### src/rtl/imm_ext_pkg.sv
// Shared definitions for the immediate-extension unit.
package imm_ext_pkg;

    // Operation encodings carried on the 2-bit mode field.
    typedef enum logic [1:0] {
        MODE_ZX     = 2'd0,
        MODE_SX     = 2'd1,
        MODE_PREFIX = 2'd2,
        MODE_SXSHL  = 2'd3
    } mode_t;

    // Clamp a requested field width to the largest field the unit supports.
    function automatic int unsigned clamp_width(input int unsigned requested,
                                                input int unsigned max_w);
        return (requested > max_w) ? max_w : requested;
    endfunction

endpackage

### src/rtl/imm_ext_core.sv
// Combinational extension of a variable-width immediate field to OUT_W bits.
// The caller supplies an already-clamped width w (0..IN_W).
module imm_ext_core
    import imm_ext_pkg::*;
#(
    parameter int OUT_W = 16,
    parameter int IN_W  = 8,
    localparam int WS_W = $clog2(IN_W + 1)
) (
    input  logic [IN_W-1:0]  imm,
    input  logic [WS_W-1:0]  w,
    input  logic [1:0]       mode,
    output logic [OUT_W-1:0] ext
);

    logic [31:0]      w_ext;
    logic [OUT_W-1:0] zx;
    logic [OUT_W-1:0] sx;
    logic             sign;

    assign w_ext = 32'(w);

    // Keep only the low w bits, and pick bit w-1 as the sign (0 when w is 0).
    always_comb begin
        zx   = '0;
        sign = 1'b0;
        for (int i = 0; i < IN_W; i++) begin
            if (32'(i) < w_ext) begin
                zx[i] = imm[i];
            end
            if (32'(i + 1) == w_ext) begin
                sign = imm[i];
            end
        end
    end

    // Replicate the sign bit into every position at or above w.
    always_comb begin
        sx = zx;
        for (int i = 0; i < OUT_W; i++) begin
            if (32'(i) >= w_ext) begin
                sx[i] = sign;
            end
        end
    end

    // Select the extension flavour; PREFIX never produces an extended value.
    always_comb begin
        ext = '0;
        case (mode_t'(mode))
            MODE_ZX:    ext = zx;
            MODE_SX:    ext = sx;
            MODE_SXSHL: ext = {sx[OUT_W-2:0], 1'b0};
            default:    ext = '0;
        endcase
    end

endmodule

### src/rtl/imm_extender.sv
// Registered immediate extender with prefix-built constants and a one-entry
// valid/ready output register, feeding the ALU B-operand mux.
module imm_extender
    import imm_ext_pkg::*;
#(
    parameter int OUT_W    = 16,
    parameter int IN_W     = 8,
    parameter int PREFIX_W = 8,
    localparam int WS_W    = $clog2(IN_W + 1)
) (
    input  logic             clk,
    input  logic             rst_n,
    input  logic             in_valid,
    output logic             in_ready,
    input  logic [IN_W-1:0]  imm,
    input  logic [WS_W-1:0]  width_sel,
    input  logic [1:0]       mode,
    input  logic             flush,
    output logic             out_valid,
    input  logic             out_ready,
    output logic [OUT_W-1:0] result,
    output logic             prefix_pending,
    output logic             prefix_overwrite
);

    localparam int LOW_W = OUT_W - PREFIX_W;

    if (IN_W > OUT_W) begin : g_chk_in_w
        $error("imm_extender: IN_W must not exceed OUT_W");
    end
    if (PREFIX_W < 1 || PREFIX_W >= OUT_W) begin : g_chk_prefix_range
        $error("imm_extender: PREFIX_W must be in 1..OUT_W-1");
    end
    if (LOW_W > IN_W) begin : g_chk_low_w
        $error("imm_extender: OUT_W - PREFIX_W must not exceed IN_W");
    end

    logic [WS_W-1:0]     w_eff;
    logic [OUT_W-1:0]    ext_value;
    logic [OUT_W-1:0]    combined;
    logic [PREFIX_W-1:0] prefix_in;
    logic [PREFIX_W-1:0] prefix_q;
    logic                accept;
    logic                is_prefix;
    logic                drain;

    assign w_eff = WS_W'(clamp_width(32'(width_sel), IN_W));

    imm_ext_core #(
        .OUT_W (OUT_W),
        .IN_W  (IN_W)
    ) u_core (
        .imm  (imm),
        .w    (w_eff),
        .mode (mode),
        .ext  (ext_value)
    );

    // Narrow immediate fields are zero-padded into the prefix register.
    if (IN_W >= PREFIX_W) begin : g_prefix_wide
        assign prefix_in = imm[PREFIX_W-1:0];
    end else begin : g_prefix_narrow
        assign prefix_in = {{(PREFIX_W - IN_W){1'b0}}, imm};
    end

    assign combined  = {prefix_q, imm[LOW_W-1:0]};
    assign in_ready  = !out_valid || out_ready;
    assign drain     = out_valid && out_ready;
    assign accept    = in_valid && in_ready && !flush;
    assign is_prefix = (mode_t'(mode) == MODE_PREFIX);

    // Output register: drains on handshake, reloads on any non-PREFIX accept;
    // a pending prefix overrides the normal extension for that op.
    always_ff @(posedge clk or negedge rst_n) begin
        if (!rst_n) begin
            out_valid <= 1'b0;
            result    <= '0;
        end else if (flush) begin
            out_valid <= 1'b0;
        end else begin
            if (drain) begin
                out_valid <= 1'b0;
            end
            if (accept && !is_prefix) begin
                out_valid <= 1'b1;
                result    <= prefix_pending ? combined : ext_value;
            end
        end
    end

    // Prefix register and its pending flag; the overwrite pulse lasts one cycle.
    always_ff @(posedge clk or negedge rst_n) begin
        if (!rst_n) begin
            prefix_q         <= '0;
            prefix_pending   <= 1'b0;
            prefix_overwrite <= 1'b0;
        end else begin
            prefix_overwrite <= 1'b0;
            if (flush) begin
                prefix_pending <= 1'b0;
            end else if (accept) begin
                if (is_prefix) begin
                    prefix_q         <= prefix_in;
                    prefix_pending   <= 1'b1;
                    prefix_overwrite <= prefix_pending;
                end else begin
                    prefix_pending <= 1'b0;
                end
            end
        end
    end

endmodule

### config.mk
export PLATFORM = asap7
export DESIGN_NAME = imm_extender
export DESIGN_NICKNAME = d
export VERILOG_FILES = /design/src/rtl/imm_ext_pkg.sv /design/src/rtl/imm_ext_core.sv /design/src/rtl/imm_extender.sv
export SDC_FILE = /design/constraint.sdc
export NUM_CORES = 1
export LEC_CHECK = 0
export CAP_MARGIN = 5
export CORE_AREA = 2 2 10.9 7.6
export CORNER = WC
export DETAILED_ROUTE_END_ITERATION = 7
export DIE_AREA = 0 0 12.9 9.6
export DONT_BUFFER_PORTS = 1
export PLACE_DENSITY = 0.83
export SLEW_MARGIN = 0
export SYNTH_ARGS = -nofsm -noshare
export SYNTH_HDL_FRONTEND = slang
export SYNTH_SLANG_ARGS = --single-unit
export TNS_END_PERCENT = 50
### constraint.sdc
# times in ps, capacitances in fF
create_clock -name clk -period 870 [get_ports clk]
set_input_delay 87 -clock clk [delete_from_list [all_inputs] [get_ports clk]]
set_output_delay 87 -clock clk [all_outputs]
set_load 1 [all_outputs]
Word level (Yosys, flattened, before mapping)
Index checks and enable logic that the tools add are counted.
Word-level totals
  flip-flop bits (word level): 27
  input port bits: 19
  output and inout port bits: 20
Cells by class
  reduce and logical (&&, ||, !) cells: 13
  equality and inequality tests: 11
  $lt $le $gt $ge: 25
  bitwise logic cells: 1
  multiplexer cells: 44
Operators with widths (count)
  $pmux 16 s3: 1
  $mux 1: 41
  $ge 4x4->1 const A: 8
  $eq 3x4->1 const A: 4
  $ge 3x4->1 const A: 4
  $lt 3x4->1 const A: 4
  $mux 16: 1
  $eq 2x4->1 const A: 2
  $ge 1x4->1 const A: 2
  $ge 2x4->1 const A: 2
  $lt 1x4->1 const A: 2
  $lt 2x4->1 const A: 2
  $eq 1x4->1 const A: 1
  $eq 2x2->1 const B: 2
  $eq 4x4->1 const A: 1
  $gt 4x4->1 const B: 1
  $logic_and 1x1->1: 4
  $mux 4: 1
  $logic_not 1->1: 3
  $reduce_and 3->1: 1
  $reduce_bool 3->1: 1
  $eq 2x1->1 const B: 1
  $logic_not 2->1: 1
  $reduce_and 2->1: 1
  other kinds (3): 3

Logic depth before layout (Yosys ltp)
Gate-level depths: netlist of the first run.
  depth after elaboration: 14
  gate-level depth with buffers: 7
  depth with buffers taken out: 6

By module
A second synthesis of the first run with hierarchy kept.
Unflattened totals
  cells, all modules: 223
  area total of the unflattened synthesis: 28.475 µm²
By module, submodules not included
  imm_extender: cells each 145, area an instance 20.849 µm², instances 1, sequential area each 10.235 µm²
  imm_ext_core: cells each 78, area an instance 7.625 µm², instances 1, sequential area each 0.000 µm²

Worst setup path after synthesis of the first run
Ideal clock, no wire load.
  path kind: reg-to-reg
  from: register out_valid
  to: register prefix_q[7]
  data required time: 835.8 ps
  stages on the path, launching flop included: 8
  data arrival time: 353.1 ps
  clock period less this slack: 387.3 ps
  path slack: 482.7 ps
  library setup time: 34.2 ps
  path through: DFFASRHQNx1 OAI21x1 OR2x2 OR3x1 BUFx2 BUFx2 NAND2x1 OA21x2
Between the ends
  longest elaborated chain between the ends: 5
Ends and longest elaborated chain
  from (decl): line imm_extender.sv:19  | output logic out_valid,
  from (signal assigned): line imm_extender.sv:76  | out_valid <= 1'b0;
  from (signal assigned): line imm_extender.sv:79  | out_valid <= 1'b0;
  from (signal assigned): line imm_extender.sv:82  | out_valid <= 1'b0;
  $logic_not 1->1: line imm_extender.sv:67  | assign in_ready = !out_valid || out_ready;
  $logic_or 1x1->1: line imm_extender.sv:67
  $logic_and 1x1->1 (2 in series): line imm_extender.sv:69  | assign accept = in_valid && in_ready && !flush;
  $reduce_and 3->1 (no line)
  to (signal assigned): line imm_extender.sv:103  | prefix_q <= prefix_in;
  to (decl): line imm_extender.sv:42  | logic [PREFIX_W-1:0] prefix_q;
Every way passes these cells.
A chain may end at the register's enable or synchronous reset.

Worst setup path after layout of the first run
  from: register prefix_pending
  to: output port prefix_pending
RTL lines
  from (decl): line imm_extender.sv:22  | output logic prefix_pending,
  from (signal assigned): line imm_extender.sv:95  | prefix_pending <= 1'b0;
  from (signal assigned): line imm_extender.sv:100  | prefix_pending <= 1'b0;
  from (signal assigned): line imm_extender.sv:104  | prefix_pending <= 1'b1;
No word-level cell between the ends.

==> flow_summary.json, run 1 <==
{
  "vias": 1859,
  "area_growth_pct": 7.61,
  "ys_ff_latch": 27,
  "combPwrFrac_pct": 29.6,
  "first_pass_iters": 3,
  "synthTopCellsByCount": "INVx1 (29), DFFASRHQNx1 (27), OA21x2 (27), AO21x1 (16)",
  "slowest_delay_ps": 189,
  "place_congestion": 0.533,
  "maxCapViolations": 0,
  "status": "completed",
  "fin_worst_skew_ps": 7.79,
  "holdCritPathClass": "input port to flip-flop",
  "grtUsageTotal_pct": 5.35,
  "synthCells": 193,
  "place_hpwl_um": 439,
  "p_leak_uw": 0.245,
  "grt_pass1_vias": 1628,
  "grt_max_degree": 28,
  "die_h_um": 9.60,
  "cts_buffer_depth": 2,
  "swShare_pct": 32.7,
  "holdBufCountCts": 2,
  "cp_slowest_cell": "DFFASRHQNx1",
  "worstSetupStartpointType": "flip-flop",
  "cts_resized": 0,
  "synth.distinct_cells": 29,
  "setup_viol": 0,
  "crit_fanout": 19,
  "yosysSeqAreaShare_pct": 40.1,
  "worst-setup-path-type": "flip-flop to output port",
  "wl_um": 550,
  "p_total_uw": 67.1,
  "nNetsFinal": 236,
  "grt_pass1_wl_um": 845,
  "cts.reportedPaths.clkPinSlew_ps": 72,
  "required_ps": 783,
  "cp.arrival_ps": 365,
  "drive_above_1_share_pct": 28.2,
  "cellPowerDensity_nw_per_um2": 2440,
  "sequentialPowerShare_pct": 52.1,
  "layout_min_cycle_time_ps": 452,
  "post-synth-top-area-cell": "DFFASRHQNx1",
  "rsz0062_at_grt": "no",
  "cts_buffers": 3,
  "core_um2": 47.5,
  "final_util_pct": 57.7,
  "initial_core_util_pct": 53.6,
  "rows": 20,
  "grt-ovfl-total": 0,
  "crit_path_cell_trace": "INVx1",
  "clk_latency_ps": 78,
  "clkSinkCount": 27,
  "end_kind": "output port",
  "ant_nets": 0,
  "cts_tree": "done",
  "route.detailed.drc": 0,
  "timing.fmax_mhz": 2210,
  "synth_area_um2": 25.5,
  "relSlewSlack_pct": 22.6,
  "crit_family": "flip-flops",
  "synthFlopType": "DFFASRHQNx1",
  "synth_area_per_cell_um2": 0.132,
  "synth.most_common_cell": "INVx1",
  "finalCritPeriodShare_pct": 52.0,
  "synth_area_leaders": "DFFASRHQNx1 (40%), OA21x2 (11%), AO21x1 (5.5%)",
  "clock-root-buffer": "BUFx2",
  "die_w_um": 12.9,
  "synthArstFlopShare_pct": 100,
  "clockPowerShare_pct": 18.3,
  "drv_slew": 0,
  "pin_count": 39,
  "finalHoldViolations": 0,
  "post_dp_cell_area_um2": 26.8,
  "cts_htree_levels": 1,
  "synth_top_cell_area_share_pct": 40.1,
  "setup_tns_ps": 0,
  "worst_pin_slew_ps": 248,
  "via_per_inst": 7.26,
  "die_area_um2": 124,
  "wl_per_cell_um": 2.15,
  "yosysWarnings": 1,
  "antenna_cells": 0,
  "p_int_uw": 44.9,
  "post-cts-setup-buffers": 0,
  "numPortBuffers": 0,
  "worst-path-buf-inv": 1,
  "drtIter0Drc": 98,
  "vdd_drop_max_mv": 1.09,
  "switchingPower_uw": 21.9,
  "final_area_um2": 27.4
}
stage by stage:
step | instances | worst slack, ps | hold WS, ps
4_1_cts | 253 | 417 | 0.390
6_report | 256 | 418 | 3.40
5_1_grt | 256 | 402 | 0.424
2_1_floorplan | 219 | 483 | 58.8
3_5_place_dp | 247 | 434 | 59.7
3_3_place_gp | 247 | 442 | 59.8
area by class of cell:
cell class / count / area (µm²)
Fill cell: 267 / 20.1
Multi-Input combinational cell: 124 / 12.9
Sequential cell: 27 / 10.2
Inverter: 29 / 1.27
Tie cell: 27 / 1.18
Tap cell: 40 / 1.17
Timing Repair Buffer: 5 / 0.365
Clock buffer: 3 / 0.219
Clock inverter: 1 / 0.0875
layout by cell type, fill, tap and decap left out:
| cell type | synthesis | layout |
|---|---|---|
| AND3x1 | 5 | 5 |
| AOI21x1 | 2 | 2 |
| AO221x1 | 5 | 5 |
| AND2x2 | 11 | 11 |
| OA211x2 | 6 | 6 |
| OAI21x1 | 4 | 4 |
| OA21x2 | 27 | 27 |
| NOR2x1 | 4 | 4 |
| NOR3x1 | 1 | 1 |
| AO22x1 | 4 | 4 |
| INVx4 | 0 | 1 |
| TIEHIx1 | 1 | 27 |
| AND4x1 | 2 | 2 |
| OR4x1 | 1 | 1 |
| AND2x4 | 1 | 1 |
| OR2x4 | 1 | 1 |
| INVx1 | 29 | 29 |
| OAI22x1 | 1 | 1 |
| AO221x2 | 1 | 1 |
| NAND2x1 | 11 | 11 |
| OR2x2 | 4 | 4 |
| DFFASRHQNx1 | 27 | 27 |
| AO21x1 | 16 | 16 |
| AOI22x1 | 8 | 8 |
| BUFx2 | 9 | 8 |
| AO32x1 | 1 | 1 |
| OR3x1 | 7 | 7 |
| AND4x2 | 1 | 1 |
state kept, by name (all words and copies together), names as in the netlist:
signal and count:
prefix_q 8, out_valid 1, prefix_overwrite 1, result 16, prefix_pending 1
power groups by stage:
stage          sequential [µW]  combinational (µW)  clock, µW
2_1_floorplan             35.0                18.6          0
3_3_place_gp              35.7                19.0          0
3_5_place_dp              35.7                19.3          0
4_1_cts                   35.0                20.0       12.5
5_1_grt                   35.3                21.2       13.1
6_report                  35.0                19.8       12.3
path summary, 6_finish.rpt:
kind                                      from        endpoint  slack (ps)  cells past startpoint
min in group asynchronous                rst_n       result[2]          23                      1
worst max register to register  prefix_pending       result[7]         431                      4
worst min register to register       result[8]       result[8]          80                      1
max in group asynchronous                rst_n  prefix_pending         799                      1
worst max-delay path            prefix_pending  prefix_pending         418                      1
worst min-delay path                    imm[5]     prefix_q[5]           3                      1
routing by layer:
layer / track usage, % / up-vias / wire, µm
M3: 9.27 / 174 / 227
M1: - / 684 / -
M4: 3.13 / 25 / 103
M6: 0 / 0 / 0
M7: 0 / - / 0
M2: 12.1 / 976 / 192
M5: 1.98 / 0 / 27
cell families (layout without fill, tap and decap cells):
kind of cell           Yosys count  count (layout)  share of synthesized area [%]
AO/OA/AOI/OAI                   75              75                           32.9
AND/OR/NAND/NOR                 49              49                           17.7
buffers and inverters           41              38                           9.03
flip-flops                      27              27                           40.1
other                            1              27                          0.172
Note: power is estimated with default switching activity, not from simulation.
==> inputs of run 2 (changes only) <==
clock period = 430 ps   (was 870 ps; I/O delays follow)
==> flow_summary.json, run 2 (same netlist as run 1, synthesis figures left out) <==
{
  "regArea_um2": 10.2,
  "cp.arrival_ps": 485,
  "worst-setup-path-type": "flip-flop to flip-flop",
  "relSlewSlack_pct": 44.4,
  "grt_pass1_vias": 1725,
  "fin_worst_skew_ps": 6.49,
  "largest_reg_flops": 16,
  "final_util_pct": 61.7,
  "slowest_delay_ps": 119,
  "first_pass_iters": 2,
  "top_regs": "result (16), prefix_q (8)",
  "cp_slowest_cell": "DFFASRHQNx1",
  "drv_slew": 0,
  "n_fill_cell": 261,
  "worst_pin_slew_ps": 178,
  "setup_viol": 0,
  "grt-ovfl-total": 0,
  "cellPowerDensity_nw_per_um2": 4830,
  "vdd_drop_max_mv": 1.87,
  "cts_tree": "done",
  "post-cts-setup-buffers": 0,
  "place_congestion": 0.541,
  "post_dp_cell_area_um2": 27.1,
  "multi_input_area_um2": 12.9,
  "cts_buffers": 3,
  "area_growth_pct": 15.1,
  "finalCritPeriodShare_pct": 92.7,
  "final_cell_mix": "BUFx2 (33), INVx1 (29), OA21x2 (27), DFFASRHQNx1 (27), TIEHIx1 (27)",
  "wl_um": 579,
  "cts_buffer_depth": 2,
  "cts_htree_levels": 1,
  "holdCritPathClass": "input port to asynchronous set/reset pin",
  "numPortBuffers": 0,
  "antenna_cells": 0,
  "crit_fanout": 9,
  "p_leak_uw": 0.274,
  "worstSetupStartpointType": "flip-flop",
  "timing.fmax_mhz": 2510,
  "status": "completed",
  "clock-root-buffer": "BUFx2",
  "p_total_uw": 142,
  "setup_tns_ps": 0,
  "grt_pass1_wl_um": 915,
  "final_area_um2": 29.3,
  "layout_min_cycle_time_ps": 399,
  "drtIter0Drc": 47,
  "regMostFlops": "result",
  "end_kind": "flip-flop",
  "cts.reportedPaths.clkPinSlew_ps": 75,
  "maxCapViolations": 0,
  "crit_path_cell_trace": "OAI21x1 -> OR2x2 -> AO21x1 -> BUFx3 -> OAI21x1 -> BUFx2 -> BUFx2",
  "via_per_inst": 6.94,
  "nNetsFinal": 262,
  "ant_nets": 0,
  "final_common_cell": "BUFx2",
  "required_ps": 517,
  "setup_slack_ps": 31.3,
  "die_w_um": 12.9,
  "wl_per_cell_um": 2.05,
  "die_h_um": 9.60,
  "clkSinkCount": 27,
  "clk_latency_ps": 77,
  "grt_max_degree": 28,
  "route.detailed.drc": 0,
  "drive_above_1_share_pct": 36.0,
  "rows": 20,
  "finalHoldViolations": 0,
  "pin_count": 39,
  "rsz0062_at_grt": "no",
  "initial_core_util_pct": 53.6,
  "vias": 1957,
  "grtUsageTotal_pct": 5.80,
  "core_um2": 47.5,
  "place_hpwl_um": 444,
  "die_area_um2": 124,
  "dpl_worst_slack_ps": 65.8
}
## run 2: cell count changes in the layout (fill, tap and decap cells not counted)
cell / delta
BUFx2: +25
BUFx3: +1
## run 2: per-stage QoR
step	cells	hold slack [ps]
3_3_place_gp	252	15.8
2_1_floorplan	219	14.8
4_1_cts	282	2.74
6_report	282	2.61
5_1_grt	282	3.02
3_5_place_dp	252	15.8
## run 2: timing repair
action	4_1_cts	5_1_grt
setup endpoints to repair	0	1
endpoints found under the hold margin	43	0
hold buffers	26	0
gates resized for setup	0	1
## run 2: critical path, delay by kind of cell (launching register included)
family,cells,cell delay (ps)
buffers and inverters,3,129
flip-flops,1,119
AO/OA/AOI/OAI,3,115
AND/OR/NAND/NOR,1,41
## run 2: area by class of cell
| class | instances | area share, % |
|---|---|---|
| inverters | 29 | 4.32 |
| clock buffers | 3 | 0.745 |
| multi-input cells | 124 | 44.0 |
| well taps | 40 | 3.97 |
| repair buffers | 31 | 7.75 |
| tie cells | 27 | 4.02 |
| clock inverters | 1 | 0.298 |
| flip-flops and latches | 27 | 34.9 |
## run 2: routing by layer
layer,global-route usage [%],vias to the layer above,wire (µm)
M4,2.51,24,102
M7,0,-,0
M3,10.4,176,248
M2,13.5,1021,197
M5,2.12,0,30
M1,-,736,-
M6,0,0,0
## run 2: path summary, 6_finish.rpt
kind | start | to | cells past startpoint | slack, ps
max in group asynchronous | rst_n | prefix_q[3] | 2 | 376
setup / recovery | out_valid | out_valid | 7 | 31
hold reg to reg | result[9] | result[9] | 1 | 80
hold / removal | rst_n | result[1] | 2 | 3
min in group clk | imm[0] | result[0] | 3 | 3
setup reg to reg | out_valid | out_valid | 7 | 31
## run 2: where the power goes
group	leakage [µW]	internal, µW	switching (µW)	total, µW
clock network	0.00424	6.73	17.9	24.6
logic	0.205	24.7	21.9	46.8
registers	0.0655	63.7	6.54	70.3
total	0.274	95.1	46.3	142
==> inputs of run 3 (changes only) <==
CTS_BUF_LIST = BUFx8_ASAP7_75t_R BUFx16f_ASAP7_75t_R   (was default)
PLACE_DENSITY = default   (was 0.83)
PLACE_DENSITY_LB_ADDON = 0.25   (was default)
clock period = 470 ps   (was 430 ps; I/O delays follow)
==> flow_summary.json, run 3 (same netlist as run 1, synthesis figures left out) <==
{
  "maxCapViolations": 0,
  "cts_tree": "done",
  "pin_count": 39,
  "grtUsageTotal_pct": 5.80,
  "rsz0062_at_grt": "no",
  "clk_latency_ps": 65,
  "drv_slew": 0,
  "route.detailed.drc": 0,
  "initial_core_util_pct": 53.6,
  "worstSetupStartpointType": "flip-flop",
  "largest_reg_flops": 16,
  "worst-setup-path-type": "flip-flop to flip-flop",
  "setup_viol": 0,
  "wl_per_cell_um": 2.22,
  "cts_resized": 0,
  "core_um2": 47.5,
  "finalHoldViolations": 1,
  "finalCritPeriodShare_pct": 86.1,
  "cts_htree_levels": 1,
  "via_per_inst": 7.44,
  "place_congestion": 0.521,
  "drive_above_1_share_pct": 32.0,
  "fin_worst_skew_ps": 2.36,
  "antenna_cells": 0,
  "holdCritPathClass": "input port to flip-flop",
  "vias": 1994,
  "wl_um": 596,
  "p_leak_uw": 0.266,
  "status": "finished with violations",
  "regArea_um2": 10.2,
  "area_growth_pct": 12.2,
  "die_h_um": 9.60,
  "multi_input_area_um2": 12.9,
  "required_ps": 508,
  "clkSinkCount": 27,
  "violations": "negative hold slack",
  "worst_pin_slew_ps": 242,
  "cts.reportedPaths.clkPinSlew_ps": 28,
  "rows": 20,
  "final_common_cell": "INVx1",
  "drtIter0Drc": 128,
  "cp.arrival_ps": 443,
  "final_util_pct": 60.2,
  "regMostFlops": "result",
  "grt_pass1_vias": 1757,
  "grt_max_degree": 28,
  "finalHoldWorstSlack_ps": -0.0329,
  "place_hpwl_um": 448,
  "ant_nets": 0,
  "vdd_drop_max_mv": 1.66,
  "post-cts-setup-buffers": 0,
  "cts_buffers": 3,
  "relSlewSlack_pct": 24.2,
  "crit_fanout": 18,
  "top_regs": "result (16), prefix_q (8)",
  "layout_min_cycle_time_ps": 405,
  "first_pass_iters": 3,
  "grt-ovfl-total": 0,
  "die_area_um2": 124,
  "nNetsFinal": 248,
  "clock-root-buffer": "BUFx8",
  "end_kind": "flip-flop",
  "setup_tns_ps": 0,
  "numPortBuffers": 0,
  "timing.fmax_mhz": 2470,
  "die_w_um": 12.9,
  "n_fill_cell": 248,
  "final_cell_mix": "INVx1 (29), OA21x2 (27), DFFASRHQNx1 (27), TIEHIx1 (27), BUFx2 (17)",
  "grt_pass1_wl_um": 915,
  "cts_buffer_depth": 2,
  "cellPowerDensity_nw_per_um2": 4830
}
[run 3: cell types whose count changed in the layout (fill, tap and decap cells not counted)]
cell   previous run  this run
BUFx2            33        17
BUFx8             0         3
BUFx3             1         0
[run 3: cell type report]
class                      instances  share of cell area (%)
clock buffer                       3                    1.83
clock inverter                     1                   0.306
inverter                          29                    4.43
multi-input combinational        124                    45.1
sequential                        27                    35.8
tap                               40                    4.08
tie                               27                    4.13
timing repair buffer              17                    4.33
[run 3: what timing repair did]
item | CTS | global route
hold endpoints to repair | 37 | 0
hold buffers | 13 | 0
endpoints found under the setup margin | 0 | 0
[run 3: metal layers]
layer	GRT usage, %	routed length, µm
M7	0	0
M6	0	0
M5	2.22	36
M4	2.71	101
M3	10.6	260
M2	13.1	196
[run 3: power breakdown]
| group | switching, µW | total, µW | internal (µW) |
|---|---|---|---|
| clock network | 17.0 | 34.9 | 17.9 |
| logic | 18.8 | 38.5 | 19.5 |
| registers | 6.01 | 64.7 | 58.6 |
[run 3: per-stage QoR]
step	area (µm²)	total power (µW)	instances	hold slack, ps	setup slack (ps)
floorplan	26.6	99.0	219	18.8	82.7
global placement	27.1	101	251	19.8	83.1
detailed placement	27.1	102	251	19.7	71.0
CTS	28.6	139	268	0.109	70.0
global route	28.6	143	268	1.17	53.9
finish	28.6	138	268	-0.0329	65.3
[run 3: final timing paths]
kind,startpoint,end,slack (ps),depth (start not counted)
setup / recovery,out_valid,prefix_q[0],65,4
min in group asynchronous,rst_n,result[0],10,1
setup reg to reg,out_valid,prefix_q[0],65,4
max in group asynchronous,rst_n,out_valid,418,1
hold / removal,imm[0],result[0],-0.03,2
hold reg to reg,result[8],result[8],82,1
[run 3: worst max-delay path, cell delays in order (launching register included)]
cell and delay (ps):
DFFASRHQNx1 107, OAI21x1 34, OR2x2 42, OR3x1 124, OA21x2 70
